File: src/rtl/imem_port_arbiter.sv
// Round-robin arbiter sharing the single-port instruction RAM between fetch and loader.
// Define IMEM_ARB_STATS_EN to add saturating per-port grant counters.
module imem_port_arbiter #(
  parameter int DATA_WIDTH = 32,
  parameter int ADDR_WIDTH = 32,
  parameter int MEM_SIZE   = 512,
  parameter int IDX_WIDTH  = $clog2(MEM_SIZE)
) (
  input  logic                  clk,
  input  logic                  rst_n,
  input  logic                  if_req_valid,
  output logic                  if_req_ready,
  input  logic [ADDR_WIDTH-1:0] if_req_addr,
  input  logic                  if_flush,
  output logic                  if_rsp_valid,
  output logic [DATA_WIDTH-1:0] if_rsp_instr,
  output logic                  if_rsp_err,
  input  logic                  ld_req_valid,
  output logic                  ld_req_ready,
  input  logic                  ld_req_we,
  input  logic [ADDR_WIDTH-1:0] ld_req_addr,
  input  logic [DATA_WIDTH-1:0] ld_req_wdata,
  output logic                  ld_rsp_valid,
  output logic [DATA_WIDTH-1:0] ld_rsp_rdata,
  output logic                  ld_rsp_err,
  output logic                  mem_en,
  output logic                  mem_we,
  output logic [IDX_WIDTH-1:0]  mem_addr,
  output logic [DATA_WIDTH-1:0] mem_wdata,
  input  logic [DATA_WIDTH-1:0] mem_rdata
`ifdef IMEM_ARB_STATS_EN
  ,
  output logic [15:0]           if_grant_cnt,
  output logic [15:0]           ld_grant_cnt
`endif
);

  typedef enum logic {PORT_IF = 1'b0, PORT_LD = 1'b1} port_e;

  localparam logic [ADDR_WIDTH-3:0] IDX_LIMIT = (ADDR_WIDTH-2)'(MEM_SIZE);

  port_e last_grant;
  port_e pend_owner;
  logic  pend_valid;
  logic  pend_err;
  logic  pend_we;
  logic  grant_if;
  logic  grant_ld;
  logic  if_err;
  logic  ld_err;
  logic  pend_if;
  logic  pend_ld;

  function automatic logic addr_err(input logic [ADDR_WIDTH-1:0] a);
    return (a[1:0] != 2'b00) || (a[ADDR_WIDTH-1:2] >= IDX_LIMIT);
  endfunction

  assign if_err = addr_err(if_req_addr);
  assign ld_err = addr_err(ld_req_addr);

  // Gating with rst_n keeps every output quiet while reset is held.
  always_comb begin
    grant_if = 1'b0;
    grant_ld = 1'b0;
    if (rst_n) begin
      if (if_req_valid && (!ld_req_valid || last_grant == PORT_LD)) begin
        grant_if = 1'b1;
      end else if (ld_req_valid) begin
        grant_ld = 1'b1;
      end
    end
  end

  assign if_req_ready = grant_if;
  assign ld_req_ready = grant_ld;

  // Errored requests consume the grant slot but never touch the RAM.
  always_comb begin
    mem_en    = 1'b0;
    mem_we    = 1'b0;
    mem_addr  = '0;
    mem_wdata = '0;
    if (grant_if && !if_err) begin
      mem_en   = 1'b1;
      mem_addr = if_req_addr[IDX_WIDTH+1:2];
    end else if (grant_ld && !ld_err) begin
      mem_en   = 1'b1;
      mem_we   = ld_req_we;
      mem_addr = ld_req_addr[IDX_WIDTH+1:2];
      if (ld_req_we) begin
        mem_wdata = ld_req_wdata;
      end
    end
  end

  always_ff @(posedge clk or negedge rst_n) begin
    if (!rst_n) begin
      pend_valid <= 1'b0;
      pend_owner <= PORT_IF;
      pend_err   <= 1'b0;
      pend_we    <= 1'b0;
      last_grant <= PORT_LD;
    end else begin
      pend_valid <= grant_if | grant_ld;
      if (grant_if) begin
        pend_owner <= PORT_IF;
        pend_err   <= if_err;
        pend_we    <= 1'b0;
        last_grant <= PORT_IF;
      end else if (grant_ld) begin
        pend_owner <= PORT_LD;
        pend_err   <= ld_err;
        pend_we    <= ld_req_we;
        last_grant <= PORT_LD;
      end
    end
  end

  assign pend_if = pend_valid && (pend_owner == PORT_IF);
  assign pend_ld = pend_valid && (pend_owner == PORT_LD);

  assign if_rsp_valid = pend_if & ~if_flush;
  assign if_rsp_err   = if_rsp_valid & pend_err;
  assign if_rsp_instr = (if_rsp_valid && !pend_err) ? mem_rdata : '0;

  assign ld_rsp_valid = pend_ld;
  assign ld_rsp_err   = pend_ld & pend_err;
  assign ld_rsp_rdata = (pend_ld && !pend_err && !pend_we) ? mem_rdata : '0;

`ifdef IMEM_ARB_STATS_EN
  always_ff @(posedge clk or negedge rst_n) begin
    if (!rst_n) begin
      if_grant_cnt <= '0;
      ld_grant_cnt <= '0;
    end else begin
      if (grant_if && if_grant_cnt != 16'hFFFF) begin
        if_grant_cnt <= if_grant_cnt + 16'd1;
      end
      if (grant_ld && ld_grant_cnt != 16'hFFFF) begin
        ld_grant_cnt <= ld_grant_cnt + 16'd1;
      end
    end
  end
`endif

endmodule

File: config.mk
export PLATFORM = ihp-sg13g2
export DESIGN_NAME = imem_port_arbiter
export DESIGN_NICKNAME = d
export VERILOG_FILES = /design/src/rtl/imem_port_arbiter.sv
export SDC_FILE = /design/constraint.sdc
export NUM_CORES = 1
export LEC_CHECK = 0
export BUFFER_PORTS_ARGS = -buffer_cell sg13g2_buf_2
export CAP_MARGIN = 20
export CORE_MARGIN = 20
export CORE_UTILIZATION = 30
export DETAILED_ROUTE_END_ITERATION = 6
export PLACE_DENSITY = 0.94
export SKIP_CTS_REPAIR_TIMING = 1
export SYNTH_ARGS = -nofsm -noshare
export SYNTH_HDL_FRONTEND = slang
export SYNTH_SLANG_ARGS = --single-unit
File: constraint.sdc
create_clock -name clk -period 2.1 [get_ports clk]
set_input_delay 0.42 -clock clk [delete_from_list [all_inputs] [get_ports clk]]
set_output_delay 0.42 -clock clk [all_outputs]
set_load 0.1 [all_outputs]
== Word level (Yosys, flattened, before mapping) ==
Index checks and enable logic that the tools add are counted.

* $add $sub $neg: 0
* Reduce and logical (&&, ||, !) cells: 19
* Multiply operators: 0
* Div/mod/pow operators: 0
* Shifts and indexed selects: 0
* Eq/ne operators: 0
* Bitwise gates (word level): 6
* Mux-type cells: 22
* Magnitude comparators: 2

{| class="wikitable"
|+ Operators with widths
! cell !! number
|-
| 32-bit two-way mux || 5
|-
| 30-bit by 10-bit >= comparator with 1-bit output (second input constant) || 2
|-
| 9-bit two-way mux || 2
|-
| 1-bit two-way mux || 15
|-
| 1-bit logical AND || 8
|-
| 2-bit nonzero test || 3
|-
| 1-bit logical NOT || 5
|-
| 1-bit AND || 3
|-
| 1-bit logical OR || 3
|-
| 1-bit inverter || 2
|-
| 1-bit bitwise OR || 1
|}

* Memory bits (read-only): 0
* Memory bits (writable): 0
* Register bits after elaboration: 5
* Word-level logic and storage cells: 54
* Memories: 0
* Latch bits: 0

== Longest topological paths before layout ==
Gate-level depths: netlist of run 1.

* Depth after elaboration: 8
* Depth in mapped cells: 5
* Depth with buffers taken out: 4

== Worst setup path after synthesis of run 1 ==
OpenSTA, ideal clock, no wires.

* Path kind: input-to-output
* Start point: in if_flush
* End point: out if_rsp_instr[10]
* Arrival: 2.266 ns
* Slack: -0.586 ns
* Required time: 1.680 ns
* Stages on the path: 4
* Path through: nor3_1 -> nor2b_1 -> buf_1 -> and2_1

* Word-level cells in the longest chain between the ends: 4

{| class="wikitable"
|+ Ends and longest elaborated chain
! element !! RTL line !! text
|-
| from (decl) || 14 || <nowiki>input logic if_flush,</nowiki>
|-
| 1-bit inverter || 122 || <nowiki>assign if_rsp_valid = pend_if & ~if_flush;</nowiki>
|-
| 1-bit AND || 122 ||
|-
| 1-bit logical AND || 124 || <nowiki>assign if_rsp_instr = (if_rsp_valid && !pend_err) ? mem_rdata : '0;</nowiki>
|-
| 32-bit two-way mux || 124 ||
|-
| to (decl) || 16 || <nowiki>output logic [DATA_WIDTH-1:0] if_rsp_instr,</nowiki>
|}

Every way passes these cells.

== Final worst setup path of run 1 ==
* Start point: in ld_req_addr[0]
* End point: out mem_wdata[21]

* Word-level cells in the longest chain between the ends: 6

{| class="wikitable"
|+ Ends and longest elaborated chain
! element !! RTL line !! text
|-
| from (decl) || 21 || <nowiki>input logic [ADDR_WIDTH-1:0] ld_req_addr,</nowiki>
|-
| 2-bit nonzero test || 55 || <nowiki>return (a[1:0] != 2'b00) || (a[ADDR_WIDTH-1:2] >= IDX_LIMIT);</nowiki>
|-
| 1-bit logical OR || 55 ||
|-
| 1-bit logical NOT || 86 || <nowiki>end else if (grant_ld && !ld_err) begin</nowiki>
|-
| 1-bit logical AND || 86 ||
|-
| 32-bit two-way mux || 86 ||
|-
| 32-bit two-way mux || 83 || <nowiki>if (grant_if && !if_err) begin</nowiki>
|-
| to (decl) || 29 || <nowiki>output logic [DATA_WIDTH-1:0] mem_wdata,</nowiki>
|}

Every way passes these cells.

==> impl_metrics.ini, run 1 <==
[outcome]
status = completed

[grt]
antenna_found_initial = 0
overflow = 0
grt.total_usage = 0.1280
grt_max_degree = 9
grt_pass1_vias = 2161
grt_pass1_wl_mm = 19.21

[power_and_ir_drop]
ir_worst_vdd_uv = 1587
pwr_density_cell_mw_per_mm2 = 69.14
p_leak_nw = 131.4

[clock_network]
cts_tree = done
clock_latency_ns = 0.16
clock_sinks = 5
root_buffer = buf_4
htree_levels = 1
cts_max_path_buffers = 2
cts_made_buffers = 3
path_clk_slew_ns = 0.03

[detailed_routing]
finalWirelength_mm = 14.61
drcViolationCount = 0
drt_iter0_drc = 240
vias_per_cell = 5.128
vias = 2277
wl_per_cell_um = 32.90
drtPass1Iterations = 4
ant_nets = 0

[yosys]
synth_top_cell_area_share = 0.4524
yosysMostFrequentCell = and2_1
yosysSeqAreaShare = 0.1247
synth_nets = 319
ys_ff_latch = 5
syn_area_per_cell_um2 = 10.62
ys_warn_count = 1
synthTopCellsByArea = and2_1 45%, dfrbpq_1 12%, nor4_1 9.4%, a21o_1 5.8%, inv_1 3.9%
ys.flop_type = dfrbpq_1
yosys.area.top_type = and2_1
syn_area_mm2 = 0.001965
syn_inst = 185
ys_types = 19
synth_commonest_cells = 98 x and2_1, 17 x nor4_1, 14 x inv_1

[floorplanning]
core_area_mm2 = 0.006096
die_height_um = 120.9
pin_count = 247
start_util = 0.3223
num_tap_cells = 0
row_count = 20
dieArea_mm2 = 0.01462
die_width_um = 120.9

[run]
drv_cap = 0

[setup_path]
crit_arrival_ns = 1.59
cp-end-kind = output pin
start_kind = input pin
reg2reg_slack_ns = 1.30
cp_max_fo = 8
required_ns = 1.68
path_class = input pin to output pin

[sta]
hold_violations = 0
period_share = 0.9559
fin_crit_ns = 2.007
rsz0062_at_grt = no
slew_viol_final = 0
fin_tns_setup_ns = 0
final.setup_skew_ns = 0.001960
setup_viol_count_final = 0
drv_fanout = 0
timing.final.ws_setup_ns = 0.09262
worstMarginPinSlew_ns = 0.2292
fmax_mhz = 498.2
max_slew_margin = 0.9086

[placement]
hpwl_mm = 13.54
gp_congestion = 0.6339
io_buffers = 246
place_ws_ns = 0.1002
dp_cells = 440

[finish]
area_growth_pct = 175.0
fillCellCount = 193
diodes = 0
final_cells = 444
final_nets = 579
drive_gt1_frac = 0.5788

[hold_path]
hold_path_class = flip-flop to flip-flop
[cell families after synthesis]
logic type	after synthesis	synth area share
buffers and inverters	27	0.1117
AND/OR/NAND/NOR	139	0.6824
flip-flops	5	0.1247
AO/OA/AOI/OAI	14	0.08126
[power by group]
part	switching [mW]	internal, mW
registers	0.00502	0.137
clock network	0.0271	0.0534
logic	0.0751	0.0756
[flip-flops by register name, summed over array words and instances, names as in the netlist]
register,flops
last_grant,1
pend_err,1
pend_valid,1
pend_we,1
pend_owner,1
[critical path, stage by stage]
cell and delay, ns:
buf_2 0.07, nor4_2 0.14, nand4_1 0.20, nor3_2 0.15
buf_2 0.15, buf_1 0.16, and2_1 0.18, buf_16 0.12
[through the flow]
step | power, mW | utilization | hold slack [ns] | instance area [µm²]
floorplan | 0.1884 | - | 0.2765 | 1978
global placement | 0.2825 | 0.8783 | 0.2898 | 5354
detailed placement | 0.2917 | 0.8783 | 0.2976 | 5354
CTS | 0.3741 | 0.8863 | 0.3285 | 5403
global route | 0.3909 | 0.8863 | 0.3635 | 5403
finish | 0.3736 | 0.8863 | 0.3282 | 5403
[path summary, 6_finish.rpt]
path / start / cells after the start / endpoint
setup / recovery: ld_req_addr[0] / 8 / mem_wdata[21]
hold / removal: last_grant / 1 / last_grant
setup reg to reg: last_grant / 4 / pend_err
hold reg to reg: last_grant / 1 / last_grant
max in group asynchronous: rst_n / 2 / pend_valid
min in group asynchronous: rst_n / 1 / last_grant
[cell type report]
type                            count  area (µm²)  share of cell area
Multi-Input combinational cell    153        1513              0.2801
Clock buffer                        3       43.55            0.008059
Inverter                           14       76.20             0.01410
Timing Repair Buffer              268        3520              0.6514
Clock inverter                      1       5.443            0.001007
Sequential cell                     5       244.9             0.04533
[cell usage in the layout, fill, tap and decap left out]
cell        n
a21o_1      9
a21oi_1     1
a21oi_2     1
and2_1     98
and4_1      2
buf_1      20
buf_16     31
buf_2     217
buf_4       3
dfrbpq_1    5
inv_1      15
nand2_1     4
nand2b_1    2
nand4_1     2
nor2_1      2
nor2b_1     1
nor3_1      5
nor3_2      2
nor4_1     17
nor4_2      3
o21ai_1     3
or2_1       1
[per-layer routing]
metal   vias to the layer above  wire, µm  global-route usage
Metal5                        -         0                   0
Metal2                     1052      7652              0.3449
Metal1                     1121         -                   -
Metal3                      104      6247              0.1849
Metal4                        0       708            0.002976
Power figures use the tool's default switching activity.
==> run 2: changes to the inputs <==
Settings changed: CORE_ASPECT_RATIO set to 1.4.
==> impl_metrics.ini, run 2 (synthesized netlist as in run 1, its figures left out) <==
[finish]
drive_gt1_frac = 0.5833
mostFrequentLayoutCell = buf_2
multi_input_area_mm2 = 0.001528
area_growth_pct = 180.1
ff_latch_area_um2 = 244.9
final_core_util = 0.8903
diodes = 0
final_nets = 579
fillCellCount = 197
final_cells = 444
final_cell_mix = 214 x buf_2, 98 x and2_1, 33 x buf_16

[sta]
setup_viol_count_final = 0
final.setup_skew_ns = 0.001428
slew_viol_final = 0
period_share = 0.9844
fin_crit_ns = 2.067
hold_violations = 0
max_slew_margin = 0.9077
drv_fanout = 0
timing.final.ws_setup_ns = 0.03278
worstMarginPinSlew_ns = 0.2314
whs_ns = 0.3003
fmax_mhz = 483.7

[clock_network]
cts_tree = done
clock_latency_ns = 0.16
htree_levels = 1
root_buffer = buf_4
path_clk_slew_ns = 0.03
cts_max_path_buffers = 2
clock_sinks = 5
cts_made_buffers = 3

[floorplanning]
row_count = 24
start_util = 0.3178
die_width_um = 108.4
dieArea_mm2 = 0.01472
die_height_um = 135.8
num_tap_cells = 0
pin_count = 247
core_area_mm2 = 0.006183

[setup_path]
crit_buf_inv = 3
cp-startpoint = ld_req_addr[11]
cp_cell_sequence = buf_2 > nor4_2 > nand4_1 > buf_1 > nor4_1 > a21o_1 > buf_2
reg2reg_slack_ns = 1.29
critPathCapture = mem_addr[6]
cp_common_cell = buf_2
worst-r2r-cell-count = 4
path_depth = 7
r2r-start = last_grant
start_kind = input pin
crit_arrival_ns = 1.65
cpPeakStageDelay_ns = 0.23
worstReg2RegEnd = pend_err
path_class = input pin to output pin
required_ns = 1.68
path_delay_family = simple AND/OR/NAND/NOR gates
cp_max_fo = 8
cp-end-kind = output pin
cp_slowest_cell = nor4_1

[outcome]
status = completed

[power_and_ir_drop]
ir_worst_vdd_uv = 2145
pwr_density_cell_mw_per_mm2 = 67.33
p_leak_nw = 134.5

[detailed_routing]
vias_per_cell = 5.277
finalWirelength_mm = 14.97
drt_iter0_drc = 224
vias = 2343
wl_per_cell_um = 33.71
ant_nets = 0
drtPass1Iterations = 4
drcViolationCount = 0

[hold_path]
hold_path_class = flip-flop to flip-flop

[grt]
grt_pass1_vias = 2278
overflow = 0
grt_pass1_wl_mm = 20.08
grt_max_degree = 9
antenna_found_initial = 0
grt.total_usage = 0.1345

[placement]
dp_cells = 440
gp_congestion = 0.6599
io_buffers = 246
place_ws_ns = -0.004897
hpwl_mm = 13.63

[run]
drv_cap = 0
[run 2: where the power goes]
group | total, mW | internal, mW | switching [mW]
Sequential | 0.142 | 0.137 | 0.00480
Clock | 0.0768 | 0.0533 | 0.0235
Combinational | 0.152 | 0.0757 | 0.0758
[run 2: final cells by class]
cell class / count / share of cell area
Clock buffer: 3 / 0.007910
Sequential cell: 5 / 0.04450
Inverter: 14 / 0.01384
Multi-Input combinational cell: 153 / 0.2775
Clock inverter: 1 / 0.0009888
Timing Repair Buffer: 268 / 0.6552
[run 2: routing by layer]
metal	vias to the layer above	routed length, µm	GRT usage
Metal5	-	4	0
Metal4	2	898	0.008904
Metal3	145	6349	0.1940
Metal2	1072	7714	0.3637
Metal1	1124	-	-
[run 2: worst min-delay path by stage]
stage	start	end	slack (ns)	depth (start not counted)
after floorplan	pend_we	pend_we	0.28	2
after global placement	pend_we	pend_we	0.29	2
after detailed placement	pend_we	pend_we	0.29	2
after CTS	pend_we	pend_we	0.30	2
after global routing	pend_we	pend_we	0.34	2
final	pend_we	pend_we	0.30	2
[run 2: stage by stage]
step | power, mW | TNS, ns | area [µm²]
2_1_floorplan | 0.1884 | -1.934 | 1978
3_3_place_gp | 0.2825 | 0 | 5440
6_report | 0.3707 | 0 | 5505
5_1_grt | 0.3873 | -0.05946 | 5505
4_1_cts | 0.3687 | -0.01491 | 5489
3_5_place_dp | 0.2909 | -0.004897 | 5440
[run 2: worst register-to-register path, delay by kind of cell, from the launching register on]
kind | cells | stage delay (ns)
flip-flops | 1 | 0.22
AND/OR/NAND/NOR | 4 | 0.47
==> run 3: changes to the inputs <==
Settings changed: CORE_MARGIN 20 to 18.
==> impl_metrics.ini, run 3 (synthesized netlist as in run 1, its figures left out) <==
[sta]
slew_viol_final = 0
setup_viol_count_final = 1
final.setup_skew_ns = 0.0002707
period_share = 1.000
drv_fanout = 0
fin_crit_ns = 2.101
fmax_mhz = 476.0
timing.final.ws_setup_ns = -0.0009110
worstMarginPinSlew_ns = 0.2282
max_slew_margin = 0.9090
hold_violations = 0

[floorplanning]
start_util = 0.3051
pin_count = 247
row_count = 25
dieArea_mm2 = 0.01376
num_tap_cells = 0
die_width_um = 104.4
die_height_um = 131.8
core_area_mm2 = 0.006441

[clock_network]
path_clk_slew_ns = 0.03
root_buffer = buf_4
clock_latency_ns = 0.15
cts_tree = done
cts_max_path_buffers = 2
htree_levels = 1
clock_sinks = 5
cts_made_buffers = 3

[detailed_routing]
ant_nets = 0
vias = 2304
drcViolationCount = 0
wl_per_cell_um = 31.35
metal3_length_mm = 5.916
finalWirelength_mm = 13.98
highest_layer = Metal5
drt_iter0_drc = 194
wl_metal2_mm = 7.240
drtPass1Iterations = 4
vias_per_cell = 5.166
dr_wl_metal4_um = 820

[setup_path]
path_class = input pin to output pin
required_ns = 1.68
cp_max_fo = 8
critPathCapture = mem_addr[1]
crit_arrival_ns = 1.68
cp-startpoint = ld_req_addr[24]
worstReg2RegEnd = pend_err
cp-end-kind = output pin
r2r-start = last_grant
start_kind = input pin
reg2reg_slack_ns = 1.28
worst-r2r-cell-count = 4

[hold_path]
hold_path_class = flip-flop to flip-flop
hp-start = pend_we

[grt]
antenna_found_initial = 0
grt.total_usage = 0.1294
grt_max_degree = 9
overflow = 0
grt_pass1_wl_mm = 18.30
grt_pass1_vias = 2034

[run]
drv_cap = 0

[finish]
diodes = 0
mostFrequentLayoutCell = buf_2
final_nets = 581
final_core_util = 0.8577
final_area_mm2 = 0.005525
final_cell_mix = 215 x buf_2, 98 x and2_1, 33 x buf_16
final_cells = 446
drive_gt1_frac = 0.5852
area_growth_pct = 181.2

[placement]
gp_congestion = 0.6481
dp_cells = 441
io_buffers = 246
hpwl_mm = 12.70
placed_area_mm2 = 0.005450

[outcome]
violations = negative setup slack
status = finished with violations

[power_and_ir_drop]
ir_worst_vdd_uv = 2476
pwr_density_cell_mw_per_mm2 = 66.68
p_leak_nw = 143.9
run 3: how the worst min path moves through the flow:
| stage | to | slack (ns) | cells past startpoint |
|---|---|---|---|
| after floorplan | pend_we | 0.28 | 2 |
| after global placement | pend_we | 0.29 | 2 |
| after detailed placement | pend_we | 0.29 | 2 |
| after CTS | pend_we | 0.30 | 2 |
| after global routing | pend_we | 0.32 | 2 |
| final | pend_we | 0.30 | 2 |
run 3: report_power, final:
| group | internal, mW | switching (mW) |
|---|---|---|
| combinational | 0.0756 | 0.0745 |
| sequential | 0.137 | 0.00425 |
| clock | 0.0533 | 0.0233 |
| total | 0.266 | 0.102 |
run 3: layout make-up:
class / count / area, µm²
timing repair buffer: 270 / 3638
multi-input combinational: 153 / 1517
fill: 238 / 916.3
sequential: 5 / 244.9
inverter: 14 / 76.20
clock buffer: 3 / 43.55
clock inverter: 1 / 5.443
run 3: critical path, stage by stage:
cell and delay, ns:
buf_2 0.07, nor4_2 0.17, nand4_1 0.14, buf_2 0.12, buf_1 0.10, buf_1 0.16, nor4_1 0.18, a21o_1 0.11
buf_2 0.21
run 3: through the flow:
stage          power, mW     TNS, ns  hold slack [ns]  setup WS (ns)
3_3_place_gp      0.2816           0           0.2913         0.1587
2_1_floorplan     0.1884      -1.934           0.2765       -0.06448
4_1_cts           0.3674   -0.004640           0.3040      -0.004640
6_report          0.3684  -0.0009110           0.2985     -0.0009110
5_1_grt           0.3826     -0.8725           0.3232       -0.07634
3_5_place_dp      0.2895   -0.006242           0.2945      -0.006242
run 3: per-layer routing:
metal   vias up  global-route usage
Metal1     1132                   -
Metal2     1071              0.3444
Metal3       97              0.1815
Metal4        4             0.01257
Metal5        -                   0
